--- src/rtl/rx_packet_assembler_if.sv ---
// rx_packet_assembler_if: bus between a UART receiver/controller and the
// two-byte packet assembler.
//   rx_valid      : one-cycle pulse, rx_byte is valid
//   rx_byte[7:0]  : received byte
//   clear         : synchronous flush request (controller's rest_uart_rx)
//   new_data      : one-cycle pulse, a complete packet has been published
//   next_command  : command byte of the last complete packet
//   next_address  : sensor address byte of the last complete packet
//   frame_error   : one-cycle pulse on an inter-byte timeout
//   busy          : high while a partial packet is held
// master = byte source / controller side, slave = assembler side.
interface rx_packet_assembler_if;
    logic       rx_valid;
    logic [7:0] rx_byte;
    logic       clear;
    logic       new_data;
    logic [7:0] next_command;
    logic [7:0] next_address;
    logic       frame_error;
    logic       busy;

    modport master (
        output rx_valid, rx_byte, clear,
        input  new_data, next_command, next_address, frame_error, busy
    );

    modport slave (
        input  rx_valid, rx_byte, clear,
        output new_data, next_command, next_address, frame_error, busy
    );
endinterface

--- src/rtl/rx_packet_assembler.sv ---
// rx_packet_assembler: collects a command byte followed by an address byte
// from a UART receiver and publishes them together as one packet.
//   clock : 50 MHz system clock, the only clock
//   reset : asynchronous, active-high
//   bus   : rx_packet_assembler_if.slave (see interface file for signals)
// TIMEOUT_CYCLES bounds the idle time allowed between byte 0 and byte 1;
// on expiry the held command is dropped and frame_error pulses.
module rx_packet_assembler #(
    parameter logic [27:0] TIMEOUT_CYCLES = 28'd5_000_000
) (
    input  logic                      clock,
    input  logic                      reset,
    rx_packet_assembler_if.slave      bus
);

    typedef enum logic {
        WAIT_CMD  = 1'b0,
        WAIT_ADDR = 1'b1
    } state_t;

    state_t      state;
    logic [27:0] idle_count;
    logic [7:0]  cmd_hold;

    always_ff @(posedge clock or posedge reset) begin
        if (reset) begin
            state            <= WAIT_CMD;
            idle_count       <= '0;
            cmd_hold         <= '0;
            bus.new_data     <= 1'b0;
            bus.frame_error  <= 1'b0;
            bus.next_command <= '0;
            bus.next_address <= '0;
        end else begin
            bus.new_data    <= 1'b0;
            bus.frame_error <= 1'b0;
            if (bus.clear) begin
                // clear outranks a coincident byte: the byte is dropped
                state            <= WAIT_CMD;
                idle_count       <= '0;
                cmd_hold         <= '0;
                bus.next_command <= '0;
                bus.next_address <= '0;
            end else begin
                case (state)
                    WAIT_CMD: begin
                        if (bus.rx_valid) begin
                            cmd_hold   <= bus.rx_byte;
                            idle_count <= '0;
                            state      <= WAIT_ADDR;
                        end
                    end
                    WAIT_ADDR: begin
                        // a byte arriving on the timeout cycle still completes the packet
                        if (bus.rx_valid) begin
                            bus.next_command <= cmd_hold;
                            bus.next_address <= bus.rx_byte;
                            bus.new_data     <= 1'b1;
                            idle_count       <= '0;
                            state            <= WAIT_CMD;
                        end else if (idle_count == TIMEOUT_CYCLES - 28'd1) begin
                            bus.frame_error <= 1'b1;
                            cmd_hold        <= '0;
                            idle_count      <= '0;
                            state           <= WAIT_CMD;
                        end else if (idle_count != '1) begin
                            idle_count <= idle_count + 28'd1;
                        end
                    end
                    default: state <= WAIT_CMD;
                endcase
            end
        end
    end

    assign bus.busy = (state == WAIT_ADDR);

endmodule

--- src/flat_wrapper.sv ---
// flat-port wrapper written by rule: the top's interface ports become plain ports
module rx_packet_assembler_flat 
#(
    parameter logic [27:0] TIMEOUT_CYCLES = 28'd5_000_000
)
  (clock, reset, bus_rx_valid, bus_rx_byte, bus_clear, bus_new_data, bus_next_command, bus_next_address, bus_frame_error, bus_busy);
  rx_packet_assembler_if bus_i ();
  input  logic clock;
  input  logic reset;
  input wire logic [$bits(bus_i.rx_valid)-1:0] bus_rx_valid;
  input wire logic [$bits(bus_i.rx_byte)-1:0] bus_rx_byte;
  input wire logic [$bits(bus_i.clear)-1:0] bus_clear;
  output wire logic [$bits(bus_i.new_data)-1:0] bus_new_data;
  output wire logic [$bits(bus_i.next_command)-1:0] bus_next_command;
  output wire logic [$bits(bus_i.next_address)-1:0] bus_next_address;
  output wire logic [$bits(bus_i.frame_error)-1:0] bus_frame_error;
  output wire logic [$bits(bus_i.busy)-1:0] bus_busy;
  assign bus_i.rx_valid = bus_rx_valid;
  assign bus_i.rx_byte = bus_rx_byte;
  assign bus_i.clear = bus_clear;
  assign bus_new_data = bus_i.new_data;
  assign bus_next_command = bus_i.next_command;
  assign bus_next_address = bus_i.next_address;
  assign bus_frame_error = bus_i.frame_error;
  assign bus_busy = bus_i.busy;
  rx_packet_assembler #(.TIMEOUT_CYCLES(TIMEOUT_CYCLES)) u_core (.clock(clock), .reset(reset), .bus(bus_i));
endmodule
--- config.mk ---
export PLATFORM = asap7
export DESIGN_NAME = rx_packet_assembler_flat
export DESIGN_NICKNAME = d
export VERILOG_FILES = /design/src/rtl/rx_packet_assembler_if.sv /design/src/rtl/rx_packet_assembler.sv /design/src/flat_wrapper.sv
export SDC_FILE = /design/constraint.sdc
export NUM_CORES = 1
export LEC_CHECK = 0
export BUFFER_PORTS_ARGS = -buffer_cell BUFx2_ASAP7_75t_R
export CAP_MARGIN = 20
export CORE_MARGIN = 1
export CORE_UTILIZATION = 29
export CORNER = WC
export DETAILED_ROUTE_END_ITERATION = 6
export GPL_TIMING_DRIVEN = 0
export PLACE_DENSITY = 0.48
export SETUP_SLACK_MARGIN = 10.0
export SYNTH_ARGS = -nofsm -noshare
export SYNTH_HDL_FRONTEND = slang
export SYNTH_SLANG_ARGS = --single-unit
--- constraint.sdc ---
# times in ps, capacitances in fF
create_clock -name clock -period 1195 [get_ports clock]
set_input_delay 179.25 -clock clock [delete_from_list [all_inputs] [get_ports clock]]
set_output_delay 179.25 -clock clock [all_outputs]
set_load 1 [all_outputs]
## Yosys cells after proc, flatten, opt, wreduce, memory -nomap -nowiden

Index checks and enable logic that the tools add are counted.

- Register bits after elaboration: 55
- Logic and storage cells: 47
- Input bits: 12

- Add/sub/neg operators: 1
- Mux-type cells: 27
- Bitwise logic cells: 1
- Reduce and logical (&&, ||, !) cells: 5
- Eq/ne operators: 6

Operators by type and width:

| operator | count |
|---|---|
| $mux W28 | 5 |
| $mux W8 | 9 |
| $pmux W28 S2 | 1 |
| $add A28 B1 Y28 const B | 1 |
| $eq A28 B23 Y1 const B | 1 |
| $ne A28 B28 Y1 const B | 1 |
| $pmux W8 S2 | 1 |
| $mux W1 | 10 |
| $ne A3 B3 Y1 const B | 3 |
| $ne A5 B5 Y1 const B | 1 |
| $reduce_and A2 Y1 | 2 |
| $reduce_bool A2 Y1 | 2 |
| $reduce_and A3 Y1 | 1 |
| $pmux W1 S2 | 1 |
| $not A1 Y1 | 1 |

## Longest topological paths before layout

Gate-level depths: netlist (run 1).

- Depth after elaboration: 6
- Mapped depth: 9
- Depth with buffers taken out: 6

## Worst setup path before layout (run 1)

OpenSTA, ideal clock, no wires.

- Kind: register to register
- Start: register u_core.idle_count[5]
- End: register u_core.idle_count[24]
- Path buffers: 0
- Clock period less this slack: 546.8 ps
- Path slack: 648.2 ps
- Library setup time: 37.3 ps
- Stages on the path, launching flop included: 7
- Arrival: 509.5 ps
- Required time: 1,157.7 ps
- Cells stage by stage: DFFASRHQNx1 OR5x1 OR3x1 OR5x1 OR4x1 OR4x1 AOI21x1

- Longest elaborated chain between the ends: 6

RTL lines:

| item | line | text |
|---|---|---|
| start, declared | rx_packet_assembler.sv:22 | `logic [27:0] idle_count;` |
| start signal, assigned | rx_packet_assembler.sv:67 | `idle_count <= idle_count + 28'd1;` |
| $add A28 B1 Y28 | rx_packet_assembler.sv:67 |  |
| $mux W28 | rx_packet_assembler.sv:66 | `end else if (idle_count != '1) begin` |
| $mux W28 | rx_packet_assembler.sv:61 | `end else if (idle_count == TIMEOUT_CYCLES - 28'd1) begin` |
| $mux W28 | rx_packet_assembler.sv:55 | `if (bus.rx_valid) begin` |
| $pmux W28 S2 | rx_packet_assembler.sv:45 | `case (state)` |
| $mux W28 | rx_packet_assembler.sv:37 | `if (bus.clear) begin` |

Several ways; a longest one is shown, not always the timed one. The select of a mux whose other input is x is not followed.
A chain may end at the register's enable or synchronous reset.

## Worst setup path in the final report (run 1)

- Start: register u_core.idle_count[7]
- End: register u_core.idle_count[25]

The elaborated chain is that of the path after synthesis.

==> results.md, run 1 <==
- Final Wtd Congestion: 0.531
- Hold_ws: slightly above 90 ps
- GRT Total Usage: 0.0554
- Final worst setup slack: roughly 590 ps
- Sequential share of the synthesized area: 0.500
- Die Y: 14.0 µm
- Vias in the first global route: ~2800
- Hold_buf cts: 0
- Yosys warning count: 1
- Die X: 14.0 µm
- Rows: 44
- Final period util: 0.502
- R2R setup slack: roughly 590 ps
- FMAX: ~1700 MHz
- CTS tree: built
- Worst slew pin tran: ~140 ps
- Number of routed nets with antenna violations: 0
- Commonest non-fill, non-tap cells in the layout: 55 x DFFASRHQNx1, 55 x TIEHIx1, 48 x INVx1, 40 x BUFx2, 21 x AO21x1
- First-pass GRT wire length: between 1 and 1.5 mm
- Setup crit end kind: register
- Crit path arrival time: roughly 660 ps
- Post_cts resized: 0
- Nets@finish: between 300 and 400
- Crit path kind: reg -> reg
- Root Buffer: BUFx4
- Outcome: finished clean
- Wirelength per Cell: around 1.8 µm
- Initial Utilization: 0.294
- Power Density: ~1200 mW/mm²
- Slew headroom: 0.575
- Clock Path Buffers: 2
- Slew Limit Fails: 0
- Post-route DRC: 0
- Clock slew at reported path FFs: ~52 ps
- CP Max Fanout: 10
- Cells after Synth: between 200 and 300
- HP Class: reg -> reg
- Die ar.: just under 200 µm²
- Setup Fix Bufs, Post-CTS: 0
- Critical Path RT: about 1300 ps
- Max-cap violations: 0
- # setup viols final: 0
- Yosys cell types: 29
- Clock Skew: roughly 8.7 ps
- Core Region: 142 µm²
- Setup TNS: 0 ps
- Dpl hpwl: 631 µm
- Global route total overflow: 0
- Overall Power: just under 0.06 mW
- Worst vdd ir: 0.000453 V
- Mapped Area: about 42 µm²
- Share of layout cells above drive strength 1: 0.219
- Routed WL: 861 µm
- Fill cells: 714
- Setup WS pre-CTS: slightly above 600 ps
- Diodes inserted: 0
- CTS sink cnt: 55
- Clock insertion delay at the later pin of the skew report: 92 ps
- Syn-to-layout area delta: 20.9%
- Setup repair after global routing missed its margin: false
- P_leak: between 400 and 500 nW
- Starting DRC count in detailed routing: 85
- Syn_area_per_cell: around 0.15 µm²
- IO Count: 31
- Pin count of the biggest net entering global routing: 30
- Via density: ~6.4
- Startpoint types: register
- IO buf count: 30
- Endpoints failing hold: 0
- CTS H-Tree Depth: 2
- Synth Register Bits: 55
- CTS Buf Count: 5
- DRT Pass-1 Iters: 3
- Total number of vias: slightly below 3000
- Tmin final: 600 ps
==> state kept, by name, indices dropped and copies added, names as in the netlist <==
signal and flops:
u_core.bus.busy 1, u_core.bus.new_data 1, u_core.cmd_hold 8, u_core.bus.next_address 8
u_core.bus.frame_error 1, u_core.idle_count 28, u_core.bus.next_command 8
==> layout make-up <==
class                   count  area (µm²)  area share
plain buffers              13        1.02      0.0203
clock buffers               5       0.510      0.0101
clock inverters             3       0.729      0.0145
inverters                  49        2.17      0.0431
multi-input cells         168        17.6       0.350
flip-flops and latches     55        20.8       0.414
well taps                  88        2.57      0.0509
tie cells                  55        2.41      0.0477
repair buffers             31        2.51      0.0498
==> worst paths after layout <==
kind	from	to	cells after the start
setup / recovery	u_core.idle_count[7]	u_core.idle_count[25]	8
hold reg to reg	u_core.idle_count[14]	u_core.idle_count[14]	1
max in group asynchronous	reset	u_core.idle_count[25]	3
setup reg to reg	u_core.idle_count[7]	u_core.idle_count[25]	8
min in group asynchronous	reset	u_core.bus.next_address[6]	2
hold / removal	u_core.idle_count[14]	u_core.idle_count[14]	1
==> report_power, final <==
part / internal [mW] / switching [mW] / total [mW] / leakage [nW]
sequential: 0.0257 / 0.000630 / 0.0264 / 102
clock: 0.00741 / 0.0153 / 0.0227 / 13.4
combinational: 0.00360 / 0.00589 / 0.00984 / 342
==> layer usage <==
metal,GRT usage,wire [µm]
M2,0.128,378
M3,0.110,410
M4,0.0163,52
M5,0.0156,19
M6,0,0
M7,0,0
==> worst max-delay path: stages (launching register included) <==
cell and delay, ps:
DFFASRHQNx1 132, OR5x1 96, OR3x1 65, BUFx3 50
OR3x1 56, AO21x1 51, BUFx3 54, OA21x2 40
OAI21x1 19
==> synth_stat cells <==
library cell	count	area, µm²
AND5x1	4	0.467
OR5x1	5	0.583
OA21x2	17	1.74
BUFx4f	1	0.117
OR4x1	13	1.33
AND4x1	11	1.12
AND3x1	7	0.612
NAND3x1	1	0.160
OA211x2	4	0.467
OAI22x1	3	0.437
AO21x1	21	1.84
TIEHIx1	1	0.0437
NOR2x1	16	1.40
AOI211x1	2	0.350
AND2x2	5	0.437
OAI21x1	8	0.933
AO32x1	1	0.117
INVx1	49	2.14
NAND2x1	6	0.525
NOR3x1	4	0.642
DFFASRHQNx1	55	20.8
OR2x2	4	0.350
AO22x1	15	1.97
BUFx3	2	0.175
OR3x1	14	1.22
AOI21x1	3	0.350
AOI22x1	2	0.292
BUFx2	10	0.729
AO221x1	2	0.292
==> through the flow <==
| step | cells | utilization | area (µm²) |
|---|---|---|---|
| 2_1_floorplan | 340 | - | 44.0 |
| 3_3_place_gp | 458 | 0.344 | 48.8 |
| 3_5_place_dp | 459 | 0.347 | 49.1 |
| 4_1_cts | 467 | 0.355 | 50.4 |
| 5_1_grt | 467 | 0.355 | 50.4 |
| 6_report | 467 | 0.355 | 50.4 |
==> cells by family (layout without fill, tap and decap cells) <==
logic type,Yosys count,after routing,share of synthesized area
flip-flops,55,55,0.500
buffers and inverters,62,101,0.0759
other,1,55,0.00105
AO/OA/AOI/OAI,78,78,0.211
AND/OR/NAND/NOR,90,90,0.212
Note: power is estimated with default switching activity, not from simulation.
==> inputs of run 2 (changes only) <==
--- a/config.mk
+++ b/config.mk
@@ -12,7 +12,7 @@
 export CORNER = WC
 export DETAILED_ROUTE_END_ITERATION = 6
 export GPL_TIMING_DRIVEN = 0
-export PLACE_DENSITY = 0.48
+export PLACE_DENSITY = 0.5
 export SETUP_SLACK_MARGIN = 10.0
 export SYNTH_ARGS = -nofsm -noshare
 export SYNTH_HDL_FRONTEND = slang
==> constraint.sdc (replaced) <==
# times in ps, capacitances in fF
create_clock -name clock -period 522 [get_ports clock]
set_input_delay 78.3 -clock clock [delete_from_list [all_inputs] [get_ports clock]]
set_output_delay 78.3 -clock clock [all_outputs]
set_load 1 [all_outputs]
==> run 2 against run 1 <==
Compared with the run above:
- clock skew down 1.4 ps
- via count is 5.4% higher
- non-clock buffer count grew 34
- sequential power grew 130%
- register-to-register slack worse by 580 ps
- highest routed layer unchanged
- cell count is 7.3% higher
- core utilization grew 2.0 points
- combinational power rose to 2.5 times the previous value
- critical endpoint is now u_core.idle_count[24]
- critical path depth is 2 lower
- first-iteration DRC count down 27%
- worst setup slack worse by 580 ps
==> results.md, run 2 (synthesized netlist as in run 1, its figures left out) <==
- Outcome: finished clean
- Crit path kind: reg -> reg
- Hold path depth: 2
- R2R Path Start: u_core.idle_count[6]
- Multi-input gate area: about 18 µm²
- Dpl hpwl: around 630 µm
- IO Count: 31
- DRT Pass-1 Iters: 4
- FMAX: about 2000 MHz
- Reg2Reg Depth: 6
- Syn-to-layout area delta: 27.6%
- IO buf count: 30
- CP Max Fanout: 3
- Cells after DPL: 460
- Clock slew at reported path FFs: just under 50 ps
- Crit path arrival time: between 500 and 600 ps
- Setup crit end kind: register
- Die ar.: 196 µm²
- Power Density: about 2500 mW/mm²
- M3 WL: roughly 440 µm
- Total number of vias: between 3000 and 4000
- Final instance area: between 50 and 60 µm²
- Pin count of the biggest net entering global routing: 25
- Share of layout cells above drive strength 1: 0.293
- Worst vdd ir: around 0.0011 V
- Reg-to-Reg End: u_core.idle_count[24]
- Register area: 20.8 µm²
- Startpoint types: register
- Most flops, register: u_core.idle_count
- Slowest stage delay, CP: a little over 100 ps
- CTS tree: built
- CTS sink cnt: 55
- Max-cap violations: 0
- First-pass GRT wire length: approximately 1.4 mm
- Diodes inserted: 0
- Critical Path RT: slightly below 600 ps
- Largest delay share family, worst path: simple AND/OR/NAND/NOR gates
- Starting DRC count in detailed routing: 62
- P_leak: 532 nW
- Final period util: 0.981
- R2R setup slack: around 10 ps
- Die Y: around 14 µm
- Post-route DRC: 0
- Core Region: 142 µm²
- Worst slew pin tran: 133 ps
- Vias in the first global route: ~2800
- Commonest non-fill, non-tap cell in the layout: BUFx2
- Clock Skew: roughly 7.3 ps
- Commonest non-fill, non-tap cells in the layout: 65 x BUFx2, 55 x DFFASRHQNx1, 55 x TIEHIx1, 48 x INVx1, 20 x AO21x1
- Routed WL: approximately 910 µm
- WHS Endpoint: u_core.bus.next_address[2]
- Initial Utilization: 0.294
- # setup viols final: 0
- Slew Limit Fails: 0
- Non-Filler Instances: between 500 and 600
- Clock Path Buffers: 2
- Endpoints failing hold: 0
- Number of routed nets with antenna violations: 0
- DRT M2 WL: 385 µm
- Slew headroom: 0.583
- Largest register FFs: 28
- HP Class: in -> reg
- Rows: 44
- Hold Crit Start: bus_rx_byte[2]
- Global route total overflow: 0
- Post-DP Area: ~49 µm²
- Root Buffer: BUFx4
- Final Wtd Congestion: roughly 0.52
- Via density: 6.28
- Slowest cell on crit path: DFFASRHQNx1
- Fill cells: around 740
- M4 routed wirelength: around 65 µm
- Tmin final: between 500 and 600 ps
- CTS Buf Count: 5
- Nets@finish: around 420
- CTS H-Tree Depth: 2
- Wirelength per Cell: roughly 1.8 µm
- Crit path launch: u_core.idle_count[6]
- Die X: about 14 µm
- GRT Total Usage: 0.0585
- Worst path buffer plus inverter count: 0
- Setup repair after global routing missed its margin: true
- Clock insertion delay at the later pin of the skew report: slightly below 90 ps
- Worst-path cell chain: OR5x1 > OR3x1 > OR5x1 > OR4x1 > OR4x1 > AOI21x1
[run 2: how the worst max path moves through the flow]
stage                                  to  slack [ps]  cells past startpoint
floorplan           u_core.idle_count[24]         -12                      6
global placement    u_core.idle_count[25]         -78                      8
detailed placement  u_core.idle_count[25]         -79                      8
CTS                 u_core.idle_count[25]           9                      9
global route        u_core.idle_count[25]         0.8                      9
finish              u_core.idle_count[24]          10                      6
[run 2: metal layers]
metal	vias up	track usage	part of all wire
M7	-	0	0
M6	0	0	0
M5	0	0.0145	0.019
M4	18	0.0182	0.072
M3	131	0.112	0.48
M2	1796	0.141	0.42
M1	1201	-	-
[run 2: area by class of cell]
class / count / area share
Clock buffer: 6 / 0.0110
Tap cell: 88 / 0.0482
Tie cell: 55 / 0.0452
Clock inverter: 2 / 0.00384
Timing Repair Buffer: 66 / 0.101
Buffer: 12 / 0.0233
Inverter: 49 / 0.0408
Multi-Input combinational cell: 168 / 0.335
Sequential cell: 55 / 0.392
[run 2: what timing repair did]
item / 4_1_cts / 5_1_grt
pin swaps: 6 / 3
endpoints found under the setup margin: 27 / 15
endpoints found under the hold margin: 11 / 0
hold buffers: 1 / 0
gates cloned: 0 / 2
gates resized for setup: 11 / 8
setup buffers: 24 / 7
[run 2: where the power goes]
group          internal, mW  leakage, nW  switching, mW  total, mW
clock                0.0172         12.7         0.0333     0.0505
sequential           0.0588          102        0.00104     0.0599
combinational        0.0102          417         0.0145     0.0250
[run 2: metrics by stage]
stage          total power, mW  setup TNS, ps  hold WS (ps)  setup WS, ps   util
2_1_floorplan           0.0786          -64.6          84.6         -12.3      -
4_1_cts                  0.136              0          10.2          8.95  0.370
3_3_place_gp            0.0838          -1202          92.8         -77.8  0.344
5_1_grt                  0.142              0          6.24         0.764  0.375
3_5_place_dp            0.0849          -1182          93.5         -78.7  0.349
6_report                 0.135              0          10.8          10.1  0.375
==> inputs of run 3 (changes only) <==
--- a/config.mk
+++ b/config.mk
@@ -5,14 +5,15 @@
 export SDC_FILE = /design/constraint.sdc
 export NUM_CORES = 1
 export LEC_CHECK = 0
+export ABC_AREA = 1
 export BUFFER_PORTS_ARGS = -buffer_cell BUFx2_ASAP7_75t_R
 export CAP_MARGIN = 20
 export CORE_MARGIN = 1
-export CORE_UTILIZATION = 29
+export CORE_UTILIZATION = 40
 export CORNER = WC
 export DETAILED_ROUTE_END_ITERATION = 6
 export GPL_TIMING_DRIVEN = 0
-export PLACE_DENSITY = 0.5
+export PLACE_DENSITY = 0.62
 export SETUP_SLACK_MARGIN = 10.0
 export SYNTH_ARGS = -nofsm -noshare
 export SYNTH_HDL_FRONTEND = slang
==> run 3 against run 2 <==
Compared with the run above:
- combinational power fell by 15%
- worst setup slack better by 21 ps
- wire length decreased by 3.2%
- largest power group unchanged
- clock-buffer cell count unchanged
- highest routed layer unchanged
- die area down 11%
- clock power grew 11%
- clock skew fell by 0.45 ps
==> results.md, run 3 <==
- Switching Share: 0.357
- Die ar.: between 150 and 200 µm²
- Worst path buffer plus inverter count: 2
- First-pass GRT wire length: ~1.5 mm
- Number of routed nets with antenna violations: 0
- Top_reg_cell synth: DFFASRHQNx1
- Rows: between 40 and 50
- Most flops, register: u_core.idle_count
- Post-synth ARST share: 1.00
- Worst vdd ir: ~0.0014 V
- Post-route DRC: 0
- DRT M2 WL: 374 µm
- Int Power: around 0.087 mW
- Largest area contributor in the netlist: DFFASRHQNx1
- CP Max Fanout: 10
- Critical Path RT: approximately 580 ps
- Hold path depth: 2
- M3 WL: about 450 µm
- Clock Path Buffers: 2
- Max-cap violations: 0
- Outcome: finished clean
- M4 routed wirelength: roughly 45 µm
- Nets@finish: 478
- Die X: approximately 13 µm
- Largest register FFs: 28
- Setup TNS: 0 ps
- Share of layout cells above drive strength 1: 0.218
- Pin count of the biggest net entering global routing: 26
- IO buf count: 30
- Slew Limit Fails: 0
- HP Class: in -> reg
- Slew headroom: 0.582
- Setup repair after global routing missed its margin: false
- Share of total power in combinational logic: 0.155
- Final Wtd Congestion: around 0.52
- Syn-to-layout area delta: 19.2%
- CTS sink cnt: 55
- Top Metal Used: M5
- Dominant cell by count in the synthesized netlist: INVx1
- Overall Power: approximately 0.14 mW
- Top post-synthesis cells by area: DFFASRHQNx1 41%, OAI21x1 10%, NAND2x1 8.1%, NAND3x1 7.0%, NOR2x1 5.9%
- Setup crit end kind: register
- Mapped Area: just over 50 µm²
- Post-DP Area: roughly 58 µm²
- Starting DRC count in detailed routing: 20
- Cells after Synth: between 300 and 400
- Worst slew pin tran: between 100 and 150 ps
- P_leak: between 500 and 600 nW
- Clock insertion delay at the later pin of the skew report: 89 ps
- Total number of vias: between 3000 and 4000
- Commonest non-fill, non-tap cells in the layout: 61 x INVx1, 55 x DFFASRHQNx1, 55 x TIEHIx1, 51 x BUFx2, 47 x NAND2x1
- Critical path depth: 9
- Initial Utilization: 0.408
- Startpoint types: register
- Vias in the first global route: 3027
- CTS Buf Count: 5
- Reg2Reg Depth: 9
- Sequential Power Share: 0.434
- Core Region: ~120 µm²
- Sequential share of the synthesized area: 0.413
- Crit path arrival time: between 500 and 600 ps
- Power Density: 2270 mW/mm²
- Worst-path cell chain: BUFx3 > NOR2x1 > NAND2x1 > NOR2x1 > NAND2x2 > OAI21x1 > NAND2x2 > BUFx6f > OAI21x1
- Crit path kind: reg -> reg
- Clock slew at reported path FFs: around 48 ps
- Yosys cell types: 24
- Diodes inserted: 0
- Wirelength per Cell: 1.60 µm
- # setup viols final: 0
- Commonest non-fill, non-tap cell in the layout: INVx1
- Tmin final: 491 ps
- DRT Pass-1 Iters: 3
- Final instance area: 60.2 µm²
- Share of the synthesized area in the top cell type: 0.413
- IO Count: 31
- Commonest cells in the netlist: 62 x INVx1, 55 x DFFASRHQNx1, 47 x NAND2x1
- Largest delay share family, worst path: simple AND/OR/NAND/NOR gates
- Sw power: 0.0486 mW
- Routed WL: approximately 880 µm
- Slowest stage delay, CP: 97 ps
- Die Y: ~13 µm
- Slowest cell on crit path: DFFASRHQNx1
- Syn_area_per_cell: around 0.14 µm²
- GRT Total Usage: 0.0635
- Via density: between 5 and 6
- Clk pwr share: 0.411
- CTS H-Tree Depth: 2
- Yosys warning count: 1
- Synth Register Bits: between 50 and 60
- Endpoints failing hold: 0
- Root Buffer: BUFx4
- CTS tree: built
- Dpl hpwl: between 600 and 700 µm
- Global route total overflow: 0
- FMAX: roughly 2000 MHz
- Clock Skew: 6.82 ps
- Final period util: 0.940
[run 3: cell types whose count changed in the layout (fill, tap and decap cells not counted), moves of 5 or more]
cell     change
OR5x1        -5
OA21x2      -17
NOR2x1      +18
INVx1       +13
NAND3x1     +21
BUFx2       -14
XOR2x2      +15
OR4x1       -13
NAND2x1     +41
OR3x1       -13
OAI21x1     +37
AO21x1      -16
[run 3: cells by family after synthesis]
family / Yosys count / synth area share
xor+xnor: 18 / 0.0572
flops: 55 / 0.413
other cells: 1 / 0.000867
buf+inv: 80 / 0.0832
compound gates: 68 / 0.159
simple gates: 137 / 0.286
[run 3: final cells by class]
| type | count | area [µm²] |
|---|---|---|
| fillers | 658 | 63.6 |
| multi-input cells | 223 | 25.4 |
| flip-flops and latches | 55 | 20.8 |
| repair buffers | 46 | 3.76 |
| inverters | 64 | 2.86 |
| tie cells | 55 | 2.41 |
| well taps | 82 | 2.39 |
| plain buffers | 16 | 1.39 |
| clock buffers | 6 | 0.714 |
| clock inverters | 2 | 0.423 |
[run 3: final timing paths]
check                                      start                    endpoint  slack, ps
max                        u_core.idle_count[10]        u_core.idle_count[9]         31
min reg2reg                   u_core.cmd_hold[5]          u_core.cmd_hold[5]         81
max in group asynchronous                  reset       u_core.idle_count[15]        401
min                               bus_rx_byte[5]  u_core.bus.next_address[5]         16
max reg2reg                u_core.idle_count[10]        u_core.idle_count[9]         31
min in group asynchronous                  reset  u_core.bus.next_command[3]         23
[run 3: through the flow]
step                      utilization  hold WS, ps  setup WS, ps  instances
after global placement          0.464         81.8          13.9        525
after CTS                       0.479         14.2          11.6        537
final                           0.486         16.0          31.2        549
after detailed placement        0.469         82.2          10.5        527
after floorplan                     -         74.6          62.3        413
after global routing            0.486         13.4          10.8        549
[run 3: per-layer routing]
layer | global-route usage | up-vias
M6 | 0 | 0
M7 | 0 | -
M1 | - | 1291
M3 | 0.131 | 101
M4 | 0.0157 | 15
M2 | 0.151 | 1826
M5 | 0.0110 | 0
[run 3: timing repair]
item	in CTS	in global routing
setup buffers	1	12
cloned	0	0
endpoints found under the hold margin	13	0
hold buffers	1	0
endpoints found under the setup margin	10	20
gates resized for setup	1	0
pin swaps	0	1
[run 3: power by group through the flow]
| stage | clock (mW) | combinational, mW | sequential (mW) |
|---|---|---|---|
| 2_1_floorplan | 0 | 0.0148 | 0.0611 |
| 3_3_place_gp | 0 | 0.0194 | 0.0612 |
| 3_5_place_dp | 0 | 0.0207 | 0.0612 |
| 4_1_cts | 0.0575 | 0.0210 | 0.0592 |
| 5_1_grt | 0.0604 | 0.0227 | 0.0593 |
| 6_report | 0.0560 | 0.0212 | 0.0591 |
